==> config.mk <==
export PLATFORM = ihp-sg13g2
export DESIGN_NAME = serial_adder_flat
export DESIGN_NICKNAME = d
export VERILOG_FILES = /design/src/rtl/serial_adder_if.sv /design/src/rtl/serial_adder.sv /design/src/flat_wrapper.sv
export SDC_FILE = /design/constraint.sdc
export NUM_CORES = 1
export LEC_CHECK = 0
export BUFFER_PORTS_ARGS = -buffer_cell sg13g2_buf_2
export CAP_MARGIN = 20
export CELL_PAD_IN_SITES_DETAIL_PLACEMENT = 1
export CELL_PAD_IN_SITES_GLOBAL_PLACEMENT = 1
export CORE_ASPECT_RATIO = 0.6
export CORE_MARGIN = 20
export CORE_UTILIZATION = 47
export CTS_BUF_LIST = sg13g2_buf_16
export DETAILED_ROUTE_END_ITERATION = 10
export PLACE_DENSITY_LB_ADDON = 0.25
export SLEW_MARGIN = 30
export SYNTH_ARGS = -nofsm -noshare
export SYNTH_HDL_FRONTEND = slang
export SYNTH_SLANG_ARGS = --single-unit
==> constraint.sdc <==
create_clock -name clk -period 1.18 [get_ports clk]
set_input_delay 0.059 -clock clk [delete_from_list [all_inputs] [get_ports clk]]
set_output_delay 0.059 -clock clk [all_outputs]
set_load 0.005 [all_outputs]
==> src/rtl/serial_adder_if.sv <==
// Handshake and operand/result bundle for the bit-serial adder.
// master drives start/a/b; slave returns busy/done/sum/cout.
interface serial_adder_if #(
  parameter int unsigned WIDTH = 8
);
  logic             start;
  logic [WIDTH-1:0] a;
  logic [WIDTH-1:0] b;
  logic             busy;
  logic             done;
  logic [WIDTH-1:0] sum;
  logic             cout;

  modport master (
    output start, a, b,
    input  busy, done, sum, cout
  );

  modport slave (
    input  start, a, b,
    output busy, done, sum, cout
  );
endinterface

==> src/rtl/serial_adder.sv <==
// Bit-serial unsigned adder: one full-adder cell and a carry flop add two
// WIDTH-bit operands LSB-first, sequenced by a start/busy/done handshake.
module serial_adder #(
  parameter int unsigned WIDTH = 8
) (
  input  logic           clk,
  input  logic           rst,
  serial_adder_if.slave  bus
);

  localparam int unsigned CW = (WIDTH > 1) ? $clog2(WIDTH) : 1;

  typedef enum logic [1:0] {
    IDLE,
    SHIFT,
    DONE
  } state_t;

  state_t           state_q, state_d;
  logic [WIDTH-1:0] ra_q, ra_d;
  logic [WIDTH-1:0] rb_q, rb_d;
  logic [WIDTH-1:0] rs_q, rs_d;
  logic [WIDTH-1:0] sum_q, sum_d;
  logic             c_q, c_d;
  logic             cout_q, cout_d;
  logic [CW-1:0]    cnt_q, cnt_d;
  logic             s;

  always_ff @(posedge clk or posedge rst) begin
    if (rst) begin
      state_q <= IDLE;
      ra_q    <= '0;
      rb_q    <= '0;
      rs_q    <= '0;
      sum_q   <= '0;
      c_q     <= 1'b0;
      cout_q  <= 1'b0;
      cnt_q   <= '0;
    end else begin
      state_q <= state_d;
      ra_q    <= ra_d;
      rb_q    <= rb_d;
      rs_q    <= rs_d;
      sum_q   <= sum_d;
      c_q     <= c_d;
      cout_q  <= cout_d;
      cnt_q   <= cnt_d;
    end
  end

  always_comb begin
    state_d = state_q;
    ra_d    = ra_q;
    rb_d    = rb_q;
    rs_d    = rs_q;
    sum_d   = sum_q;
    c_d     = c_q;
    cout_d  = cout_q;
    cnt_d   = cnt_q;
    s       = ra_q[0] ^ rb_q[0] ^ c_q;

    unique case (state_q)
      IDLE: begin
        if (bus.start) begin
          ra_d    = bus.a;
          rb_d    = bus.b;
          c_d     = 1'b0;
          cnt_d   = '0;
          state_d = SHIFT;
        end
      end
      SHIFT: begin
        c_d   = (ra_q[0] & rb_q[0]) | (ra_q[0] & c_q) | (rb_q[0] & c_q);
        ra_d  = {1'b0, ra_q[WIDTH-1:1]};
        rb_d  = {1'b0, rb_q[WIDTH-1:1]};
        rs_d  = {s, rs_q[WIDTH-1:1]};
        cnt_d = cnt_q + 1'b1;
        // Result is committed from the next-state values so the last bit and carry land together.
        if (cnt_q == CW'(WIDTH - 1)) begin
          sum_d   = rs_d;
          cout_d  = c_d;
          state_d = DONE;
        end
      end
      DONE: begin
        state_d = IDLE;
      end
      default: begin
        state_d = IDLE;
      end
    endcase
  end

  assign bus.busy = (state_q == SHIFT);
  assign bus.done = (state_q == DONE);
  assign bus.sum  = sum_q;
  assign bus.cout = cout_q;

endmodule

==> src/flat_wrapper.sv <==
// flat-port wrapper written by rule: the top's interface ports become plain ports
module serial_adder_flat 
#(
  parameter int unsigned WIDTH = 8
)
  (clk, rst, bus_start, bus_a, bus_b, bus_busy, bus_done, bus_sum, bus_cout);
  serial_adder_if #(.WIDTH(WIDTH)) bus_i ();
  input  logic clk;
  input  logic rst;
  input wire logic [$bits(bus_i.start)-1:0] bus_start;
  input wire logic [$bits(bus_i.a)-1:0] bus_a;
  input wire logic [$bits(bus_i.b)-1:0] bus_b;
  output wire logic [$bits(bus_i.busy)-1:0] bus_busy;
  output wire logic [$bits(bus_i.done)-1:0] bus_done;
  output wire logic [$bits(bus_i.sum)-1:0] bus_sum;
  output wire logic [$bits(bus_i.cout)-1:0] bus_cout;
  assign bus_i.start = bus_start;
  assign bus_i.a = bus_a;
  assign bus_i.b = bus_b;
  assign bus_busy = bus_i.busy;
  assign bus_done = bus_i.done;
  assign bus_sum = bus_i.sum;
  assign bus_cout = bus_i.cout;
  serial_adder #(.WIDTH(WIDTH)) u_core (.clk(clk), .rst(rst), .bus(bus_i));
endmodule
==> results.sh, run 1 <==
export IMPL_sw_frac_of_total_pct=20.00
export IMPL_combinational_group_share_of_total_power_pct=23.7
export IMPL_route_detailed_vias_per_inst=5.994
export IMPL_fin_worst_skew_ns=0.003292
export IMPL_syn_area_per_cell_um2=25.23
export IMPL_area_delta_synth_final_pct=21.93
export IMPL_crit_path_cell_trace="nor2_1 -> or2_2 -> buf_2 -> mux2_1"
export IMPL_switching_power_w=0.001141
export IMPL_num_vias=1031
export IMPL_setup_worst_path_end_class="register"
export IMPL_layout_nets=191
export IMPL_detail_route_wirelength_metal2_um=2950
export IMPL_critPathBufInv=1
export IMPL_top_signal_layer_used="Metal4"
export IMPL_layout_min_cycle_time_ns=1.026
export IMPL_synth_seq_cells=38
export IMPL_ctsHoldBuffers=0
export IMPL_synthCells=124
export IMPL_core_region_area_mm2=0.006358
export IMPL_final_min_period_over_clock_period_pct=86.96
export IMPL_floorplan_die_height_um=103.2
export IMPL_design_portCount=30
export IMPL_yosys_warnings=1
export IMPL_filler_cell_count=352
export IMPL_drv_slew=0
export IMPL_overflow=0
export IMPL_design_die_area_mm2=0.01500
export IMPL_maximum_number_of_pins_on_one_net_before_global_route_repair=9
export IMPL_first_global_vias=1222
export IMPL_tritoncts="done"
export IMPL_clock_path_buffers=2
export IMPL_synth_lib_cells_used_distinct=20
export IMPL_ctsRootBufferMaster="buf_16"
export IMPL_floorplan_rows=16
export IMPL_clkLatencyLatePin_ns=0.16
export IMPL_max_slew_worst_pin_slew_ns=0.2503
export IMPL_antenna_cells=0
export IMPL_dieWidth_um=145.3
export IMPL_wl_metal3_um=2203
export IMPL_cpMaxStageDelayCell="dfrbpq_1"
export IMPL_drv_fanout=0
export IMPL_grt_usage_pct=5.169
export IMPL_share_seq_of_total_power_pct=49.5
export IMPL_power_clock_fraction_pct=26.7
export IMPL_detailedPlacementHpwl_um=3857
export IMPL_pwr_density_cell_mw_per_mm2=1495
export IMPL_hp_class="in2reg"
export IMPL_most_common_layout_cells="mux2_1 (44), dfrbpq_1 (38), buf_2 (30), buf_1 (11), buf_16 (9)"
export IMPL_irDropWorstVdd_mv=7.550
export IMPL_drt_wirelength_per_cell_um=30.01
export IMPL_worst_setup_path_type="reg2reg"
export IMPL_drt_antenna_net_count=0
export IMPL_required_ns=1.22
export IMPL_drc_errors=0
export IMPL_p_int_w=0.004562
export IMPL_outcome="finished clean"
export IMPL_hold_slack_ns=0.1374
export IMPL_count_of_cells_along_the_worst_hold_path=3
export IMPL_crit_family="simple AND/OR/NAND/NOR gates"
export IMPL_cts_num_sinks=38
export IMPL_crit_cells=4
export IMPL_antenna_found_initial=0
export IMPL_synthesis_area_mm2=0.003128
export IMPL_global_placer_s_final_weighted_congestion=0.5105
export IMPL_worstSetupStartpointType="register"
export IMPL_rsz0062_at_grt="no"
export IMPL_grt_pass1_wl_um=8380
export IMPL_cpPeakStageDelay_ns=0.21
export IMPL_tap_cells=0
export IMPL_finalSetupViolations=0
export IMPL_fin_tns_setup_ns=0
export IMPL_drt_total_wl_um=5162
export IMPL_effective_utilization_at_floorplan_pct=49.20
export IMPL_crit_path_max_fanout=8
export IMPL_cts_buffers_inserted=9
export IMPL_port_buf_inserts=29
export IMPL_cts_htree_levels=3
export IMPL_post_cts_setup_buffers=0
export IMPL_maximum_operating_frequency_ghz=0.9745
export IMPL_drive_gt1_share_pct=26.16
export IMPL_number_of_hold_violations_in_the_final_report=0
export IMPL_worst_reg2reg_path_depth=4
export IMPL_synth_fp_nets=143
export IMPL_total_leakage_power_nw=179.2
export IMPL_report_power_total_w=0.005703
export IMPL_rel_slew_slack_pct=90.02
export IMPL_detailedRoute_firstPassIterationCount=4
export IMPL_final_common_cell="mux2_1"
export IMPL_cap_violations=0
export IMPL_synth_seq_area_share_pct=59.51
export IMPL_detail_route_iter0_violations=43
export IMPL_path_clk_slew_ns=0.02
export IMPL_cts_resized_gates=0
export IMPL_timing_critical_path_arrival_ns=1.07
export IMPL_wl_metal4_um=8
-- metal layers --
layer | up-vias | global-route usage, %
Metal5 | - | 0
Metal4 | 0 | 0
Metal3 | 4 | 7.619
Metal2 | 467 | 13.92
Metal1 | 560 | -
-- per-stage QoR --
step                util (%)  worst slack [ns]  std cells  instance area, um2
finish                 59.99            0.1538        172                3814
global route           59.99           0.07511        172                3814
CTS                    59.99            0.1439        172                3814
detailed placement     53.40            0.1715        161                3395
global placement       53.40            0.1976        161                3395
floorplan                  -            0.2523        124                3128
-- synth_stat cells --
library cell	number	share of area, %
a21o_1	2	0.81
a21oi_1	2	0.58
a22oi_1	1	0.35
and3_1	1	0.41
buf_4	1	0.46
buf_8	4	3.0
dfrbpq_1	38	60
inv_1	5	0.87
mux2_1	44	26
mux2_2	2	1.3
nand2_1	2	0.46
nand2b_2	1	0.46
nand3_1	1	0.29
nor2_1	5	1.2
nor2b_1	4	1.2
nor3_1	1	0.29
o21ai_1	5	1.5
or2_1	1	0.29
or2_2	2	0.70
xnor2_1	2	0.93
-- logic make-up (layout without fill, tap and decap cells) --
kind of cell	Yosys count	count (layout)	synth area share, %
AND/OR/NAND/NOR	18	18	5.220
buffers and inverters	10	58	4.350
flip-flops	38	38	59.51
XOR/XNOR	2	2	0.9281
AO/OA/AOI/OAI	10	10	3.189
multiplexers	46	46	26.80
-- registers in the layout (all words and copies together) (netlist names) --
| register | cells |
|---|---|
| u_core.bus.sum | 8 |
| u_core.ra_q | 8 |
| u_core.rb_q | 8 |
| u_core.rs_q | 7 |
| u_core.cnt_q | 3 |
| u_core.state_q | 2 |
| u_core.bus.cout | 1 |
| u_core.c_q | 1 |
-- tightest hold or removal path, cell delays in order --
cell and delay (ns):
buf_2 0.06, a22oi_1 0.07, o21ai_1 0.07
-- worst paths after layout --
| check | end | startpoint | slack, ns |
|---|---|---|---|
| setup / recovery | u_core.ra_q[3]$_DFFE_PP0P_ | u_core.state_q[0]$_DFFE_PP0P_ | 0.15 |
| hold / removal | u_core.ra_q[7]$_DFFE_PP0P_ | bus_a[7] | 0.14 |
| setup reg to reg | u_core.ra_q[3]$_DFFE_PP0P_ | u_core.state_q[0]$_DFFE_PP0P_ | 0.15 |
| hold reg to reg | u_core.rb_q[7]$_DFFE_PP0P_ | u_core.rb_q[7]$_DFFE_PP0P_ | 0.31 |
| max in group asynchronous | u_core.rb_q[4]$_DFFE_PP0P_ | rst | 0.64 |
| min in group asynchronous | u_core.bus.sum[6]$_DFFE_PP0P_ | rst | 0.22 |
-- power by group through the flow --
stage          combinational, W  clock, W  sequential [W]
6_report                0.00135   0.00153         0.00282
5_1_grt                 0.00149   0.00160         0.00288
4_1_cts                 0.00139   0.00155         0.00284
3_5_place_dp            0.00137         0         0.00284
3_3_place_gp            0.00133         0         0.00282
2_1_floorplan           0.00112         0         0.00277
-- layout make-up --
class | count | area (um2) | share of cell area [%]
flip-flops and latches | 38 | 1862 | 48.81
multi-input cells | 76 | 1130 | 29.64
clock buffers | 9 | 408.2 | 10.70
repair buffers | 42 | 375.6 | 9.848
inverters | 5 | 27.22 | 0.7136
clock inverters | 2 | 10.89 | 0.2854
(Power assumes the default switching activity.)
==> inputs of run 2 (changes only) <==
BUFFER_PORTS_ARGS = -buffer_cell sg13g2_buf_4   (was -buffer_cell sg13g2_buf_2)
CORE_UTILIZATION = 35   (was 47)
==> results.sh, run 2 (synthesized netlist as in run 1, its figures left out) <==
export IMPL_final_min_period_over_clock_period_pct=91.47
export IMPL_tap_cells=0
export IMPL_critPathBufInv=1
export IMPL_timing_critical_path_arrival_ns=1.12
export IMPL_dieWidth_um=162.0
export IMPL_route_detailed_vias_per_inst=5.942
export IMPL_path_clk_slew_ns=0.02
export IMPL_worstSetupStartpointType="register"
export IMPL_cts_htree_levels=3
export IMPL_cpPeakStageDelay_ns=0.23
export IMPL_antenna_cells=0
export IMPL_rsz0062_at_grt="no"
export IMPL_detail_route_iter0_violations=55
export IMPL_most_common_layout_cells="mux2_1 (44), dfrbpq_1 (38), buf_4 (29), buf_16 (9), buf_1 (8)"
export IMPL_cpMaxStageDelayCell="dfrbpq_1"
export IMPL_rel_slew_slack_pct=90.61
export IMPL_place_detailed_instances=160
export IMPL_tritoncts="done"
export IMPL_core_region_area_mm2=0.008263
export IMPL_floorplan_die_height_um=113.2
export IMPL_drv_slew=0
export IMPL_irDropWorstVdd_mv=15.60
export IMPL_drt_total_wl_um=5078
export IMPL_outcome="finished clean"
export IMPL_fin_tns_setup_ns=0
export IMPL_maximum_operating_frequency_ghz=0.9265
export IMPL_reg2reg_setup_slack_ns=0.10
export IMPL_worstHoldEndpoint="u_core.ra_q[7]$_DFFE_PP0P_"
export IMPL_ctsHoldBuffers=0
export IMPL_maximum_number_of_pins_on_one_net_before_global_route_repair=9
export IMPL_fin_worst_skew_ns=0.003676
export IMPL_utilization_pct=47.85
export IMPL_global_placer_s_final_weighted_congestion=0.4898
export IMPL_required_ns=1.22
export IMPL_pwr_density_cell_mw_per_mm2=1457
export IMPL_clock_path_buffers=2
export IMPL_design_die_area_mm2=0.01835
export IMPL_detailedPlacementHpwl_um=4015
export IMPL_postLayoutSetupSlackWorst_ns=0.1006
export IMPL_post_cts_setup_buffers=0
export IMPL_total_leakage_power_nw=291.7
export IMPL_hp_class="in2reg"
export IMPL_design_portCount=30
export IMPL_overflow=0
export IMPL_drt_antenna_net_count=0
export IMPL_cts_resized_gates=0
export IMPL_grt_pass1_wl_um=8114
export IMPL_first_global_vias=1218
export IMPL_drv_fanout=0
export IMPL_crit_path_cell_trace="nand2b_2 -> nor2_1 -> buf_2 -> mux2_1"
export IMPL_num_vias=1016
export IMPL_grt_usage_pct=4.109
export IMPL_worst_reg2reg_path_depth=4
export IMPL_drt_wirelength_per_cell_um=29.70
export IMPL_layout_min_cycle_time_ns=1.079
export IMPL_worst_min_path_start="bus_a[7]"
export IMPL_antenna_found_initial=0
export IMPL_cts_num_sinks=38
export IMPL_crit_family="simple AND/OR/NAND/NOR gates"
export IMPL_worst_setup_path_type="reg2reg"
export IMPL_count_of_cells_along_the_worst_hold_path=3
export IMPL_crit_cells=4
export IMPL_cap_violations=0
export IMPL_setup_worst_path_end_class="register"
export IMPL_filler_cell_count=500
export IMPL_clkLatencyLatePin_ns=0.16
export IMPL_drive_gt1_share_pct=27.49
export IMPL_area_delta_synth_final_pct=26.39
export IMPL_drc_errors=0
export IMPL_worst_r2r_endpoint="u_core.bus.sum[0]$_DFFE_PP0P_"
export IMPL_r2r_start="u_core.state_q[0]$_DFFE_PP0P_"
export IMPL_cts_buffers_inserted=9
export IMPL_finalSetupViolations=0
export IMPL_number_of_hold_violations_in_the_final_report=0
export IMPL_crit_path_max_fanout=8
export IMPL_fin_cells=171
export IMPL_layout_nets=190
export IMPL_detailedRoute_firstPassIterationCount=4
export IMPL_ctsRootBufferMaster="buf_16"
export IMPL_place_worst_setup_slack_ns=0.07636
export IMPL_floorplan_rows=18
export IMPL_port_buf_inserts=29
export IMPL_final_common_cell="mux2_1"
export IMPL_max_slew_worst_pin_slew_ns=0.2356
export IMPL_effective_utilization_at_floorplan_pct=37.86
==> run 2: through the flow <==
stage | hold WS [ns] | power (W) | instance area [um2]
floorplan | 0.2069 | 0.003891 | 3128
global placement | 0.2909 | 0.004227 | 3534
detailed placement | 0.2972 | 0.004291 | 3534
CTS | 0.1164 | 0.005831 | 3954
global route | 0.1234 | 0.006024 | 3954
finish | 0.1436 | 0.005758 | 3954
==> run 2: metal layers <==
| layer | vias to the layer above | global-route usage [%] | part of all wire, % | routed length (um) |
|---|---|---|---|---|
| Metal2 | 452 | 10.31 | 57 | 2889 |
| Metal5 | - | 0 | 0 | 0 |
| Metal1 | 562 | - | - | - |
| Metal3 | 2 | 6.622 | 43 | 2180 |
| Metal4 | 0 | 0 | 0.16 | 8 |
==> run 2: final cells by class <==
cell class / count / area (um2) / area share [%]
Clock buffer: 9 / 408.2 / 10.33
Clock inverter: 2 / 10.89 / 0.2754
Inverter: 5 / 27.22 / 0.6884
Multi-Input combinational cell: 76 / 1130 / 28.59
Sequential cell: 38 / 1862 / 47.09
Timing Repair Buffer: 41 / 515.3 / 13.03
==> run 2: worst max path at each step <==
stage               slack (ns)                             to                          start
finish                    0.10  u_core.bus.sum[0]$_DFFE_PP0P_  u_core.state_q[0]$_DFFE_PP0P_
CTS                       0.09  u_core.bus.sum[0]$_DFFE_PP0P_  u_core.state_q[0]$_DFFE_PP0P_
floorplan                 0.25    u_core.bus.cout$_DFFE_PP0P_                            rst
global placement          0.20  u_core.bus.sum[7]$_DFFE_PP0P_  u_core.state_q[0]$_DFFE_PP0P_
global route             0.009  u_core.bus.sum[0]$_DFFE_PP0P_  u_core.state_q[0]$_DFFE_PP0P_
detailed placement        0.08  u_core.bus.sum[0]$_DFFE_PP0P_  u_core.state_q[0]$_DFFE_PP0P_
==> run 2: tightest hold or removal path, delay by kind of cell <==
family / cells / cell delay, ns
compound gates: 2 / 0.15
buf+inv: 1 / 0.06
==> run 2: power by group <==
part	switching [W]	total (W)	internal (W)
sequential	0.000250	0.00283	0.00258
combinational	0.000468	0.00141	0.000945
clock	0.000403	0.00151	0.00111
total	0.00112	0.00576	0.00464
==> inputs of run 3 (changes only) <==
==> constraint.sdc (replaced) <==
create_clock -name clk -period 1.18 [get_ports clk]
set_input_delay 0.236 -clock clk [delete_from_list [all_inputs] [get_ports clk]]
set_output_delay 0.236 -clock clk [all_outputs]
set_load 0.005 [all_outputs]
==> results.sh, run 3 (synthesized netlist as in run 1, its figures left out) <==
export IMPL_outcome="finished clean"
export IMPL_drt_total_wl_um=4989
export IMPL_irDropWorstVdd_mv=10.69
export IMPL_port_buf_inserts=29
export IMPL_utilization_pct=47.96
export IMPL_cts_num_sinks=38
export IMPL_drive_gt1_share_pct=27.91
export IMPL_ctsHoldBuffers=0
export IMPL_rsz0062_at_grt="no"
export IMPL_num_vias=1023
export IMPL_floorplan_rows=18
export IMPL_effective_utilization_at_floorplan_pct=37.86
export IMPL_clock_path_buffers=2
export IMPL_cts_buffers_inserted=9
export IMPL_max_slew_worst_pin_slew_ns=0.2152
export IMPL_total_leakage_power_nw=292.2
export IMPL_cts_htree_levels=3
export IMPL_hp_class="in2reg"
export IMPL_r2r_start="u_core.cnt_q[0]$_DFFE_PP0P_"
export IMPL_dieWidth_um=162.0
export IMPL_design_portCount=30
export IMPL_clkLatencyLatePin_ns=0.16
export IMPL_count_of_cells_along_the_worst_hold_path=3
export IMPL_core_region_area_mm2=0.008263
export IMPL_maximum_number_of_pins_on_one_net_before_global_route_repair=9
export IMPL_required_ns=0.94
export IMPL_detailedRoute_firstPassIterationCount=4
export IMPL_grt_usage_pct=4.196
export IMPL_post_cts_setup_buffers=0
export IMPL_drt_wirelength_per_cell_um=29.01
export IMPL_area_delta_synth_final_pct=26.68
export IMPL_first_global_vias=1246
export IMPL_drt_antenna_net_count=0
export IMPL_setup_worst_path_end_class="output port"
export IMPL_drv_slew=0
export IMPL_finalSetupViolations=0
export IMPL_most_common_layout_cells="mux2_1 (44), dfrbpq_1 (38), buf_4 (29), buf_16 (9), buf_1 (8)"
export IMPL_worst_reg2reg_path_depth=4
export IMPL_worst_setup_path_type="reg2out"
export IMPL_ctsRootBufferMaster="buf_16"
export IMPL_fin_tns_setup_ns=0
export IMPL_postLayoutSetupSlackWorst_ns=0.1937
export IMPL_reg2reg_setup_slack_ns=0.21
export IMPL_final_min_period_over_clock_period_pct=83.59
export IMPL_maximum_operating_frequency_ghz=1.014
export IMPL_overflow=0
export IMPL_number_of_hold_violations_in_the_final_report=0
export IMPL_design_die_area_mm2=0.01835
export IMPL_floorplan_die_height_um=113.2
export IMPL_tap_cells=0
export IMPL_layout_min_cycle_time_ns=0.9863
export IMPL_worstHoldEndpoint="u_core.ra_q[7]$_DFFE_PP0P_"
export IMPL_antenna_cells=0
export IMPL_cts_resized_gates=0
export IMPL_worstSetupStartpointType="register"
export IMPL_fin_worst_skew_ns=0.001888
export IMPL_place_detailed_instances=161
export IMPL_crit_path_max_fanout=8
export IMPL_tritoncts="done"
export IMPL_path_clk_slew_ns=0.02
export IMPL_layout_nets=191
export IMPL_drv_fanout=0
export IMPL_worst_min_path_start="bus_a[7]"
export IMPL_fin_cells=172
export IMPL_cap_violations=0
export IMPL_final_common_cell="mux2_1"
export IMPL_worst_r2r_endpoint="u_core.bus.sum[4]$_DFFE_PP0P_"
export IMPL_pwr_density_cell_mw_per_mm2=1452
export IMPL_rel_slew_slack_pct=91.42
export IMPL_place_worst_setup_slack_ns=0.1530
export IMPL_timing_critical_path_arrival_ns=0.75
export IMPL_detail_route_iter0_violations=30
export IMPL_grt_pass1_wl_um=8100
export IMPL_global_placer_s_final_weighted_congestion=0.4840
export IMPL_route_detailed_vias_per_inst=5.948
export IMPL_drc_errors=0
export IMPL_detailedPlacementHpwl_um=3850
export IMPL_antenna_found_initial=0
## run 3: cell count changes in the layout (fill, tap and decap cells not counted)
cell,delta
buf_2,+1
## run 3: worst max path at each step
stage | start | cells past startpoint | end
finish | u_core.state_q[1]$_DFFE_PP0P_ | 3 | bus_done
CTS | u_core.state_q[0]$_DFFE_PP0P_ | 4 | u_core.bus.sum[4]$_DFFE_PP0P_
global placement | bus_start | 5 | u_core.rb_q[0]$_DFFE_PP0P_
global route | u_core.state_q[0]$_DFFE_PP0P_ | 4 | u_core.bus.sum[4]$_DFFE_PP0P_
floorplan | rst | 1 | u_core.bus.cout$_DFFE_PP0P_
detailed placement | bus_start | 5 | u_core.ra_q[0]$_DFFE_PP0P_
## run 3: power by group
| group | switching [W] | internal, W |
|---|---|---|
| registers | 0.000247 | 0.00258 |
| clock network | 0.000422 | 0.00111 |
| logic | 0.000449 | 0.000944 |
| total | 0.00112 | 0.00464 |
## run 3: layout make-up
cell class	count	area, um2
clock buffers	9	408.2
clock inverters	2	10.89
fillers	497	4300
inverters	5	27.22
multi-input cells	76	1130
flip-flops and latches	38	1862
repair buffers	42	524.4
## run 3: metrics by stage
| step | power (W) | hold slack (ns) | area [um2] |
|---|---|---|---|
| finish | 0.005755 | 0.3072 | 3963 |
| global route | 0.006040 | 0.3109 | 3963 |
| CTS | 0.005831 | 0.2992 | 3963 |
| detailed placement | 0.004277 | 0.3113 | 3544 |
| global placement | 0.004228 | 0.2925 | 3544 |
| floorplan | 0.003891 | 0.2732 | 3128 |
## run 3: critical path, cell delays in order (launching register included)
cell and delay [ns]:
dfrbpq_1 0.18, buf_1 0.16, nor2b_1 0.15, buf_4 0.10
## run 3: routing by layer
layer	wire length [um]	part of all wire (%)	track usage, %	up-vias
Metal2	2750	55	10.69	461
Metal1	-	-	-	558
Metal4	20	0.40	0	0
Metal5	0	0	0	-
Metal3	2218	44	6.641	4
